<file path="src/rtl/comparator_pkg.sv">
`default_nettype none
// ============================================================================
//  Module      : comparator_pkg
//  Description : Shared opcode encodings, FSM states and result helpers for
//                the iterative sequential comparator.
//  Revision    : 1.0 - initial release
// ============================================================================
package comparator_pkg;

  // Branch-style opcode encodings (010/011 are illegal)
  localparam logic [2:0] CMP_EQ  = 3'b000;
  localparam logic [2:0] CMP_NE  = 3'b001;
  localparam logic [2:0] CMP_LT  = 3'b100;
  localparam logic [2:0] CMP_GE  = 3'b101;
  localparam logic [2:0] CMP_LTU = 3'b110;
  localparam logic [2:0] CMP_GEU = 3'b111;

  // Controller states
  typedef enum logic [1:0] {
    IDLE = 2'd0,
    BUSY = 2'd1,
    DONE = 2'd2
  } state_t;

  // Only the LTU/GEU pair compares unsigned; everything else is biased
  function automatic logic op_is_signed(input logic [2:0] op);
    return op[2:1] != 2'b11;
  endfunction

  // Map final flags onto the requested op; illegal ops yield 0
  function automatic logic op_result(input logic [2:0] op,
                                     input logic       eq,
                                     input logic       lt);
    logic res;
    res = 1'b0;
    case (op)
      CMP_EQ:            res = eq;
      CMP_NE:            res = ~eq;
      CMP_LT,  CMP_LTU:  res = lt;
      CMP_GE,  CMP_GEU:  res = ~lt;
      default:           res = 1'b0;
    endcase
    return res;
  endfunction

endpackage
`default_nettype wire

</file>
<file path="src/rtl/seq_comparator_slice_cmp.sv">
`default_nettype none
// ============================================================================
//  Module      : slice_cmp
//  Description : Combinational unsigned compare of one operand slice.
//  Revision    : 1.0 - initial release
// ============================================================================
module slice_cmp #(
  parameter int SLICE = 16
) (
  input  logic [SLICE-1:0] a_slc,
  input  logic [SLICE-1:0] b_slc,
  output logic             eq,
  output logic             lt
);

  assign eq = (a_slc == b_slc);
  assign lt = (a_slc <  b_slc);

endmodule
`default_nettype wire

</file>
<file path="src/rtl/seq_comparator.sv">
`default_nettype none
// ============================================================================
//  Module      : seq_comparator
//  Description : Iterative integer comparator, one SLICE-bit slice per cycle,
//                MSB slice first, early exit on the first differing slice.
//                Optional min/max output enabled by COMPARATOR_MINMAX_EN.
//  Revision    : 1.0 - initial release
// ============================================================================
module seq_comparator
  import comparator_pkg::*;
#(
  parameter int WIDTH = 64,
  parameter int SLICE = 16
) (
  input  logic             clk,
  input  logic             rst_n,
  input  logic             in_valid,
  output logic             in_ready,
  input  logic [WIDTH-1:0] A,
  input  logic [WIDTH-1:0] B,
  input  logic [2:0]       OP,
  input  logic             FLUSH,
  output logic             out_valid,
  input  logic             out_ready,
  output logic             R,
  output logic             EQ_F,
  output logic             LT_F
`ifdef COMPARATOR_MINMAX_EN
  ,
  input  logic             MM_MAX,
  output logic [WIDTH-1:0] MM_OUT
`endif
);

  localparam int NSLICE = WIDTH / SLICE;
  localparam int IDX_W  = (NSLICE > 1) ? $clog2(NSLICE) : 1;
  localparam logic [IDX_W-1:0] IDX_MSB = IDX_W'(NSLICE - 1);

  generate
    if ((WIDTH % SLICE) != 0) begin : g_bad_slice
      $error("seq_comparator: WIDTH must be a multiple of SLICE");
    end
  endgenerate

  state_t           state;
  logic [WIDTH-1:0] a_q;       // biased operand A
  logic [WIDTH-1:0] b_q;       // biased operand B
  logic [2:0]       op_q;
  logic             sgn_q;     // capture-time signedness, also undoes bias
  logic [IDX_W-1:0] idx;

  // Split the held operands into slices so one comparator can be muxed
  logic [SLICE-1:0] a_sl [NSLICE];
  logic [SLICE-1:0] b_sl [NSLICE];

  generate
    for (genvar g = 0; g < NSLICE; g++) begin : g_slice
      assign a_sl[g] = a_q[g*SLICE +: SLICE];
      assign b_sl[g] = b_q[g*SLICE +: SLICE];
    end
  endgenerate

  logic slc_eq;
  logic slc_lt;

  slice_cmp #(.SLICE(SLICE)) u_slice_cmp (
    .a_slc (a_sl[idx]),
    .b_slc (b_sl[idx]),
    .eq    (slc_eq),
    .lt    (slc_lt)
  );

  // Compare ends on a differing slice or after the last (LSB) slice
  logic finish;
  logic eq_n;
  logic lt_n;
  assign finish = ~slc_eq | (idx == '0);
  assign eq_n   = slc_eq;
  assign lt_n   = ~slc_eq & slc_lt;

  assign in_ready = (state == IDLE);

`ifdef COMPARATOR_MINMAX_EN
  logic             mm_max_q;
  logic [WIDTH-1:0] a_orig;
  logic [WIDTH-1:0] b_orig;
  assign a_orig = {a_q[WIDTH-1] ^ sgn_q, a_q[WIDTH-2:0]};
  assign b_orig = {b_q[WIDTH-1] ^ sgn_q, b_q[WIDTH-2:0]};

  // Min/max result captured alongside the flags and held with out_valid
  always_ff @(posedge clk or negedge rst_n) begin
    if (!rst_n) begin
      mm_max_q <= 1'b0;
      MM_OUT   <= '0;
    end else if (!FLUSH) begin
      if (state == IDLE && in_valid)
        mm_max_q <= MM_MAX;
      else if (state == BUSY && finish)
        MM_OUT <= (mm_max_q ^ lt_n) ? a_orig : b_orig;
    end
  end
`endif

  // Main control: capture, slice walk, result hold and handshake
  always_ff @(posedge clk or negedge rst_n) begin
    if (!rst_n) begin
      state     <= IDLE;
      a_q       <= '0;
      b_q       <= '0;
      op_q      <= '0;
      sgn_q     <= 1'b0;
      idx       <= '0;
      out_valid <= 1'b0;
      R         <= 1'b0;
      EQ_F      <= 1'b0;
      LT_F      <= 1'b0;
    end else if (FLUSH) begin
      state     <= IDLE;
      out_valid <= 1'b0;
    end else begin
      case (state)
        IDLE: begin
          if (in_valid) begin
            // Inverting both MSBs turns a signed compare into an unsigned one
            a_q   <= {A[WIDTH-1] ^ op_is_signed(OP), A[WIDTH-2:0]};
            b_q   <= {B[WIDTH-1] ^ op_is_signed(OP), B[WIDTH-2:0]};
            op_q  <= OP;
            sgn_q <= op_is_signed(OP);
            idx   <= IDX_MSB;
            state <= BUSY;
          end
        end
        BUSY: begin
          if (finish) begin
            EQ_F      <= eq_n;
            LT_F      <= lt_n;
            R         <= op_result(op_q, eq_n, lt_n);
            out_valid <= 1'b1;
            state     <= DONE;
          end else begin
            idx <= idx - 1'b1;
          end
        end
        DONE: begin
          if (out_ready) begin
            out_valid <= 1'b0;
            state     <= IDLE;
          end
        end
        default: begin
          state     <= IDLE;
          out_valid <= 1'b0;
        end
      endcase
    end
  end

endmodule
`default_nettype wire

</file>
<file path="config.mk">
export PLATFORM = ihp-sg13g2
export DESIGN_NAME = seq_comparator
export DESIGN_NICKNAME = d
export VERILOG_FILES = /design/src/rtl/comparator_pkg.sv /design/src/rtl/seq_comparator_slice_cmp.sv /design/src/rtl/seq_comparator.sv
export SDC_FILE = /design/constraint.sdc
export NUM_CORES = 1
export LEC_CHECK = 0
export ABC_CLOCK_PERIOD_IN_PS = 2250
export BUFFER_PORTS_ARGS = -buffer_cell sg13g2_buf_2
export CAP_MARGIN = 10
export CORE_ASPECT_RATIO = 1.4
export CORE_MARGIN = 20
export CORE_UTILIZATION = 50
export CTS_CLUSTER_DIAMETER = 200
export DETAILED_ROUTE_END_ITERATION = 10
export PLACE_DENSITY_LB_ADDON = 0.3
export SYNTH_ARGS = -nofsm -noshare
export SYNTH_HDL_FRONTEND = slang
export SYNTH_HIERARCHICAL = 1
export SYNTH_SLANG_ARGS = --single-unit
</file>
<file path="constraint.sdc">
create_clock -name clk -period 2.25 [get_ports clk]
set_clock_uncertainty 0.2 [all_clocks]
set_input_delay 0.1125 -clock clk [delete_from_list [all_inputs] [get_ports clk]]
set_output_delay 0.1125 -clock clk [all_outputs]
set_load 0.005 [all_outputs]
</file>
**Word-level counts from Yosys, hierarchy flattened**

Cells that the tools add are included.

- Register bits after elaboration: 139
- Bits in latches: 0
- Bits in writable memories: 0
- Memory bits (read-only): 0
- Input bits: 136
- Output and inout bits: 5
- Logic and storage cells: 65
- Memories kept: 0

- Add/sub/neg operators: 1
- Multiply operators: 0
- Div/mod/pow operators: 0
- $lt $le $gt $ge: 2
- Eq/ne operators: 15
- Shift operators: 0
- Mux-type cells: 19
- Bitwise operators: 8
- Reductions and logical operators: 11

Operators by type and width:

| kind | number |
|---|---|
| binary-select mux 16 bit (select 2 bit) | 2 |
| 2-to-1 mux 16 bit | 4 |
| equality test 16 bit | 1 |
| less-than comparator 16 bit | 1 |
| equality test 3 bit, second input constant | 4 |
| 2-to-1 mux 2 bit | 6 |
| AND reduction 3 bit | 4 |
| inequality test 2 bit, second input constant | 3 |
| inequality test 3 bit, second input constant | 2 |
| one-hot mux 2 bit (3 select lines) | 1 |
| logical NOT 2 bit | 2 |
| one-hot mux 1 bit (4 select lines) | 1 |
| one-hot mux 2 bit (2 select lines) | 1 |
| AND reduction 4 bit | 1 |
| OR reduction 2 bit | 2 |
| equality test 3 x 1 -> 1 bit, second input constant | 1 |
| greater-or-equal comparator 3 bit, second input constant | 1 |
| logical NOT 3 bit | 1 |
| 2-to-1 mux 1 bit | 3 |
| inequality test 3 x 2 -> 1 bit, second input constant | 1 |
| NOT 1 bit | 3 |
| NOT 2 -> 3 bit | 1 |
| one-hot mux 1 bit (3 select lines) | 1 |
| equality test 2 x 1 -> 1 bit, second input constant | 1 |
| 7 further kinds | 8 |

**Depth between registers and ports, before layout**

Gate-level depths: netlist of run 1.

- Depth after elaboration: 10
- Gate-level depth with buffers: 13
- Depth with buffers taken out: 11

**Modules after synthesis**

The synthesis of run 1 kept the hierarchy.

Modules (own cells, without submodules):

| module | instances | cells an instance | area each (um^2) |
|---|---|---|---|
| seq_comparator | 1 | 370 | 11243.7 |
| slice_cmp | 1 | 68 | 682.2 |

**Worst setup path before layout of run 1**

OpenSTA, ideal clock, no wires.

- Kind: register to register
- From: register idx[0]
- To: register idx[1]
- Arrival: 2058 ps
- Data required time: 1912 ps
- Path slack: -146 ps
- Cell stages (with the launch flop): 13
- Buffers on the path: 2
- Period minus slack after synthesis: 2396 ps
- Cell sequence: dfrbpq_1 > buf_8 > buf_2 > mux4_1 > xnor2_1 > nand4_1 > nor4_2 > nand4_1 > nor4_2 > o21ai_1 > or4_1 > and2_1 > a221oi_1

- Longest elaborated chain between the ends: 9
- Elaborated cells on any way between the ends: 16
- Those cells by class: add/sub (1); eq/ne (2); mux (8); bitwise (3); reduce/logical (2)

Ends and longest elaborated chain:

| item | RTL line | text |
|---|---|---|
| start: declaration | seq_comparator.sv:50 | `logic [IDX_W-1:0] idx;` |
| start signal: assignment | seq_comparator.sv:141 | `idx <= idx - 1'b1;` |
| NOT 2 -> 3 bit (implied by the code) * | seq_comparator.sv:67, seq_comparator.sv:68 |  |
| binary-select mux 16 bit (select 2 bit), on equally long branches | seq_comparator.sv:67, seq_comparator.sv:68 |  |
| 2-to-1 mux 16 bit, on equally long branches (2 in a row) | seq_comparator.sv:67, seq_comparator.sv:68 |  |
| equality test 16 bit * | seq_comparator_slice_cmp.sv:16 | `assign eq = (a_slc == b_slc);` |
| net eq_n | seq_comparator.sv:75 | `logic eq_n;` |
| NOT 1 bit * | seq_comparator.sv:77 | `assign finish = ~slc_eq \| (idx == '0);` |
| bitwise OR 1 bit * | seq_comparator.sv:77 |  |
| inequality test 2 bit (no line) * | - |  |
| AND reduction 4 bit (no line) * | - |  |

Mark *: on every way through the listed nets, which the timed path passes. The rest lies on a longest branch. The select of a mux whose other input is x is not followed.
A chain may end at the register's enable or synchronous reset.

**Final worst setup path of run 1**

Same ends and word-level chain as after synthesis.

==> results of run 1 <==
## cell usage after synthesis (all sizes together)
cell type	number	area [µm²]
nor2	10	76.20
a221oi	3	43.55
or2	1	9.072
nor4	5	76.20
and2	3	27.22
xor2	3	43.55
nand3b	2	25.40
a21oi	6	54.43
nand4	3	32.66
inv	12	65.32
o21ai	13	117.9
mux2	132	2395
nand3	3	27.22
a22oi	3	32.55
mux4	32	1219
a21o	3	38.10
or4	1	14.52
xnor2	8	116.1
dfrbpq	139	6809
nor3	6	54.43
buf	24	417.3
nor2b	9	81.65
nand2b	11	105.2
nand2	6	43.55
## through the flow
step                setup TNS [ns]  setup WS [ns]
finish                     -0.6443        -0.1971
global route                -1.498        -0.2879
CTS                       -0.04551       -0.03702
detailed placement         -0.2021       -0.08405
global placement          -0.02728       -0.01881
floorplan                        0       0.005724
## worst paths after layout
kind	end	from	cells past startpoint	slack (ns)
setup / recovery	idx[1]$_DFFE_PN0P_	idx[0]$_DFFE_PN0P_	13	-0.20
hold / removal	out_valid$_DFFE_PN0P_	out_valid$_DFFE_PN0P_	2	0.09
setup reg to reg	idx[1]$_DFFE_PN0P_	idx[0]$_DFFE_PN0P_	13	-0.20
hold reg to reg	out_valid$_DFFE_PN0P_	out_valid$_DFFE_PN0P_	2	0.09
max in group asynchronous	a_q[50]$_DFFE_PN0P_	rst_n	5	0.95
min in group asynchronous	b_q[0]$_DFFE_PN0P_	rst_n	3	0.34
## worst max-delay path: cells and delay by family, from the launching register on
family                 cells  cell delay (ns)
and+or+nand+nor            6             0.92
muxes                      1             0.26
buffers and inverters      4             0.39
AOI/OAI and AO/OA          2             0.31
DFF                        1             0.21
## power by group
part | switching [mW] | internal [mW] | total, mW
Sequential | 0.280 | 4.12 | 4.40
Clock | 0.895 | 2.12 | 3.01
Combinational | 0.720 | 1.05 | 1.77
## layer usage
layer	share of wire (%)	up-vias	GRT usage [%]
Metal4	2.8	0	0.08480
Metal2	57	2425	26.97
Metal3	40	122	13.71
Metal5	0	-	0
Metal1	-	2571	-
## cells by family after synthesis
family,count (synthesis)
buffers and inverters,36
AO/OA/AOI/OAI,28
flip-flops,139
XOR/XNOR,11
AND/OR/NAND/NOR,60
multiplexers,164
## layout make-up
type	count	area, µm²
flip-flops and latches	139	6813
fillers	816	5605
multi-input cells	263	4641
repair buffers	368	4422
clock buffers	49	1504
inverters	12	65.32
clock inverters	11	59.88
## registers in the layout, indices dropped and copies added (netlist names)
name       flops
state          2
op_q           3
a_q           64
b_q           64
EQ_F           1
R              1
out_valid      1
LT_F           1
idx            2
## timing repair
| item | CTS | global route |
|---|---|---|
| endpoints found under the setup margin | 4 | 8 |
| hold endpoints to repair | 152 | 2 |
| resized for setup | 7 | 0 |
| setup buffers | 12 | 8 |
| pin swaps | 7 | 7 |
| hold buffers | 140 | 1 |
## placed cells by master, fill, tap and decap left out, drive strengths merged
cell and n:
nor3 6, a21o 3, nand3 3, mux4 32
o21ai 13, nand4 3, nand2 6, nor2 10
dlygate4sd3 141, a22oi 3, dfrbpq 139, or2 1
buf 276, mux2 132, a221oi 3, nand2b 11
a21oi 6, and2 3, inv 23, nor2b 9
xnor2 8, xor2 3, or4 1, nor4 5
nand3b 2
==> impl_metrics.json, run 1 <==
{
  "status": "finished with violations",
  "violations": "max-fanout violations, negative setup slack",
  "drt-metal2-wl_um": 15900,
  "synth_comb_area_leader": "multiplexers",
  "wl_metal4_um": 787,
  "row_count": 47,
  "clock-root-buffer": "buf_8",
  "path_class": "reg -> reg",
  "vias": 5118,
  "cp_cell_sequence": "buf_16 > buf_16 > buf_1 > mux4_1 > nor2b_1 > nor4_1 > nand4_1 > buf_2 > nor4_2 > o21ai_1 > or4_1 > and2_1 > a221oi_1",
  "grt_max_degree": 17,
  "fin_util_pct": 75.75,
  "syn-num-nets": 574,
  "crit_fanout": 8,
  "clk_latency_ns": 0.37,
  "drc_errors": 0,
  "grt_pass1_wl_um": 41030,
  "overflow": 0,
  "yosys.area_share.xor_xnor_pct": 1.339,
  "fin_crit_sh_pct": 108.8,
  "crit_arrival_ns": 2.45,
  "slew_headroom_pct": 85.88,
  "drt-initial-drc-count": 238,
  "wl_per_cell_um": 32.92,
  "muxShareOfSynthArea_pct": 30.31,
  "h-tree-depth": 5,
  "dp.cells": 624,
  "place_area_um2": 13450,
  "clock_path_buffers": 3,
  "crit_top_cell": "buf_16",
  "firstDrtPassIters": 4,
  "startpoint_type": "flop",
  "cts_buffers": 49,
  "path_clk_slew_ns": 0.03,
  "nets": 969,
  "area_delta_synth_final_pct": 46.78,
  "synth.distinct_cells": 31,
  "drive_gt1_share_pct": 25.65,
  "finalSetupViolCount": 8,
  "fin_ws_ns": -0.1971,
  "p_leak_nw": 551.1,
  "hold_viol_final": 0,
  "power_density_nw_per_um2": 524.6,
  "io_buffers": 140,
  "antenna_cells": 0,
  "slew_violations": 0,
  "yosys_warnings": 4,
  "holdWs_ns": 0.08675,
  "vias_per_cell": 6.078,
  "total_power_mw": 9.183,
  "period_minus_slack_ns": 2.447,
  "drv_fanout": 1,
  "yosysSeqAreaShare_pct": 57.10,
  "synth_area_um2": 11930,
  "initial_core_util_pct": 51.61,
  "synthSimpleGateAreaFrac_pct": 4.808,
  "synth.ff_latch_count": 139,
  "stdcell_count": 842,
  "place_congestion": 0.5484,
  "tightest_slew_ns": 0.3541,
  "tapCellCount": 0,
  "wl_metal3_um": 11030,
  "grt_usage_pct": 9.788,
  "dp_hpwl_um": 19000,
  "grt_pass1_vias": 5511,
  "syn_avg_cell_area_um2": 27.23,
  "io_pins": 141,
  "cts_tree": "built",
  "rsz0062_at_grt": "true",
  "chipWidth_um": 170.5,
  "crit_required_ns": 2.26,
  "fmax_ghz": 0.4087,
  "ir_worst_vdd_v": 0.01157,
  "stdcell_area_um2": 17510,
  "wl_um": 27720,
  "drv_cap": 0,
  "core_um2": 23110,
  "slowest_stage": "mux4_1",
  "cts.sinks": 139,
  "syn_inst": 438,
  "cp_slowest_stage_delay_ns": 0.26,
  "end_kind": "flop",
  "die_area_um2": 37980,
  "antenna_found_initial": 0,
  "drtAntennaViolNets": 0,
  "synth-compound-area-share_pct": 2.403,
  "hold_path.class": "reg -> reg",
  "die-height_um": 222.7
}
(Power assumes the default switching activity.)
==> inputs of run 2 (changes only) <==
- GPL_TIMING_DRIVEN: unset -> 0
==> run 2 against run 1 <==
Compared with the run above: the run still ends with max-fanout violations, negative setup slack unresolved; cell count is 0.36% lower; fmax is 0.54% higher; flip-flop and latch count did not move; global-route usage increased by 1.0 points; hold slack worse by 0.063 ns; sequential share of layout area down 0.60 points; register-to-register slack about the same; die area unchanged; sequential power fell by 0.9%; combinational power rose by 8%; critical endpoint is now idx[0]$_DFFE_PN0P_.
==> impl_metrics.json, run 2 (synthesized netlist as in run 1, its figures left out) <==
{
  "status": "finished with violations",
  "violations": "max-fanout violations, negative setup slack",
  "place_area_um2": 13560,
  "drv_cap": 0,
  "h-tree-depth": 5,
  "drc_errors": 0,
  "core_um2": 23110,
  "clock_path_buffers": 3,
  "cp_slowest_stage_delay_ns": 0.30,
  "die-height_um": 222.7,
  "grt_pass1_vias": 5594,
  "fin_crit_sh_pct": 108.2,
  "fmax_ghz": 0.4109,
  "area_delta_synth_final_pct": 49.05,
  "place_congestion": 0.5439,
  "end_kind": "flop",
  "fin_ws_ns": -0.1840,
  "io_buffers": 140,
  "chipWidth_um": 170.5,
  "reg_top3": "a_q x64, b_q x64, op_q x3",
  "nets": 966,
  "hold_path.class": "in -> async",
  "vias": 5131,
  "grt_usage_pct": 10.82,
  "drt-initial-drc-count": 218,
  "dp_hpwl_um": 20880,
  "hold_viol_final": 0,
  "path_buf_inv": 3,
  "initial_core_util_pct": 51.61,
  "wl_um": 29800,
  "grt_pass1_wl_um": 44410,
  "cts.sinks": 139,
  "tns_ns": -0.8625,
  "power_density_nw_per_um2": 523.0,
  "clk_latency_ns": 0.37,
  "startpoint_type": "flop",
  "cts_tree": "built",
  "crit_arrival_ns": 2.49,
  "period_minus_slack_ns": 2.434,
  "path_class": "reg -> reg",
  "vias_per_cell": 6.116,
  "io_pins": 141,
  "mostFrequentLayoutCell": "buf_2",
  "crit_required_ns": 2.30,
  "firstDrtPassIters": 4,
  "row_count": 47,
  "drive_gt1_share_pct": 28.01,
  "cp_cell_sequence": "buf_8 > buf_1 > mux4_1 > xnor2_1 > o21ai_1 > nor4_2 > nand4_1 > buf_2 > nor4_2 > o21ai_1 > or4_1 > a22oi_1 > mux2_1",
  "overflow": 0,
  "wl_per_cell_um": 35.52,
  "tapCellCount": 0,
  "drtAntennaViolNets": 0,
  "grt_max_degree": 17,
  "slew_headroom_pct": 85.30,
  "slew_violations": 0,
  "finalSetupViolCount": 8,
  "rsz0062_at_grt": "true",
  "antenna_found_initial": 0,
  "p_leak_nw": 546.1,
  "drv_fanout": 1,
  "cts_buffers": 49,
  "tightest_slew_ns": 0.3687,
  "final_cell_mix": "buf_2, dfrbpq_1, dlygate4sd3_1, mux2_1, buf_1",
  "crit_family": "simple AND/OR/NAND/NOR gates",
  "crit_fanout": 5,
  "antenna_cells": 0,
  "die_area_um2": 37980,
  "ir_worst_vdd_v": 0.008817,
  "path_clk_slew_ns": 0.03,
  "slowest_stage": "mux4_1",
  "clock-root-buffer": "buf_8",
  "stdcell_area_um2": 17780
}
## run 2: cell types whose count changed in the layout (fill, tap and decap cells not counted), sizes merged
cell         previous run  this run
dlygate4sd3           141       135
buf                   276       279
## run 2: cell type report
cell class,count,area [µm²]
multi-input combinational,263,4659
buffer,23,529.8
fill,783,5334
sequential,139,6811
timing repair buffer,342,4146
clock inverter,11,59.88
inverter,12,65.32
clock buffer,49,1504
## run 2: worst paths after layout
| path | from | endpoint | slack [ns] | cells after the start |
|---|---|---|---|---|
| max in group asynchronous | rst_n | a_q[42]$_DFFE_PN0P_ | 1.00 | 6 |
| min in group clk | a_q[63]$_DFFE_PN0P_ | a_q[63]$_DFFE_PN0P_ | 0.09 | 2 |
| worst min register to register | a_q[63]$_DFFE_PN0P_ | a_q[63]$_DFFE_PN0P_ | 0.09 | 2 |
| worst max-delay path | idx[0]$_DFFE_PN0P_ | idx[0]$_DFFE_PN0P_ | -0.18 | 13 |
| worst max register to register | idx[0]$_DFFE_PN0P_ | idx[0]$_DFFE_PN0P_ | -0.18 | 13 |
| worst min-delay path | rst_n | b_q[32]$_DFFE_PN0P_ | 0.02 | 3 |
## run 2: tightest hold or removal path, delay by kind of cell
kind | cells | cell delay, ns
buf+inv | 3 | 0.36
## run 2: stage by stage
stage / cells / worst slack (ns) / power, mW / util (%) / hold slack (ns)
after global placement: 578 / -0.5540 / 5.875 / 57.25 / 0.07783
final: 839 / -0.1840 / 9.296 / 76.92 / 0.02414
after floorplan: 438 / 0.005724 / 5.444 / - / 0.009508
after detailed placement: 624 / -0.8442 / 5.975 / 58.70 / 0.07906
after global routing: 839 / -0.3527 / 9.606 / 76.92 / 0.01988
after CTS: 836 / -0.2173 / 9.256 / 76.69 / 0.0003535
## run 2: report_power, final
part	switching (mW)	total, mW	internal [mW]
Combinational	0.787	1.91	1.13
Sequential	0.236	4.36	4.12
Clock	0.906	3.03	2.12
## run 2: routing by layer
| layer | track usage (%) | vias to the layer above | wire length [µm] | share of wire (%) |
|---|---|---|---|---|
| Metal1 | - | 2575 | - | - |
| Metal5 | 0 | - | 0 | 0 |
| Metal2 | 29.87 | 2491 | 17470 | 59 |
| Metal4 | 0 | 0 | 410 | 1.4 |
| Metal3 | 15.17 | 65 | 11920 | 40 |
## run 2: timing repair
| action | in CTS | in global routing |
|---|---|---|
| gates resized for setup | 35 | 7 |
| setup buffers | 18 | 4 |
| setup endpoints to repair | 8 | 8 |
| hold endpoints to repair | 139 | 0 |
| hold buffers | 135 | 0 |
| pin swaps | 9 | 12 |
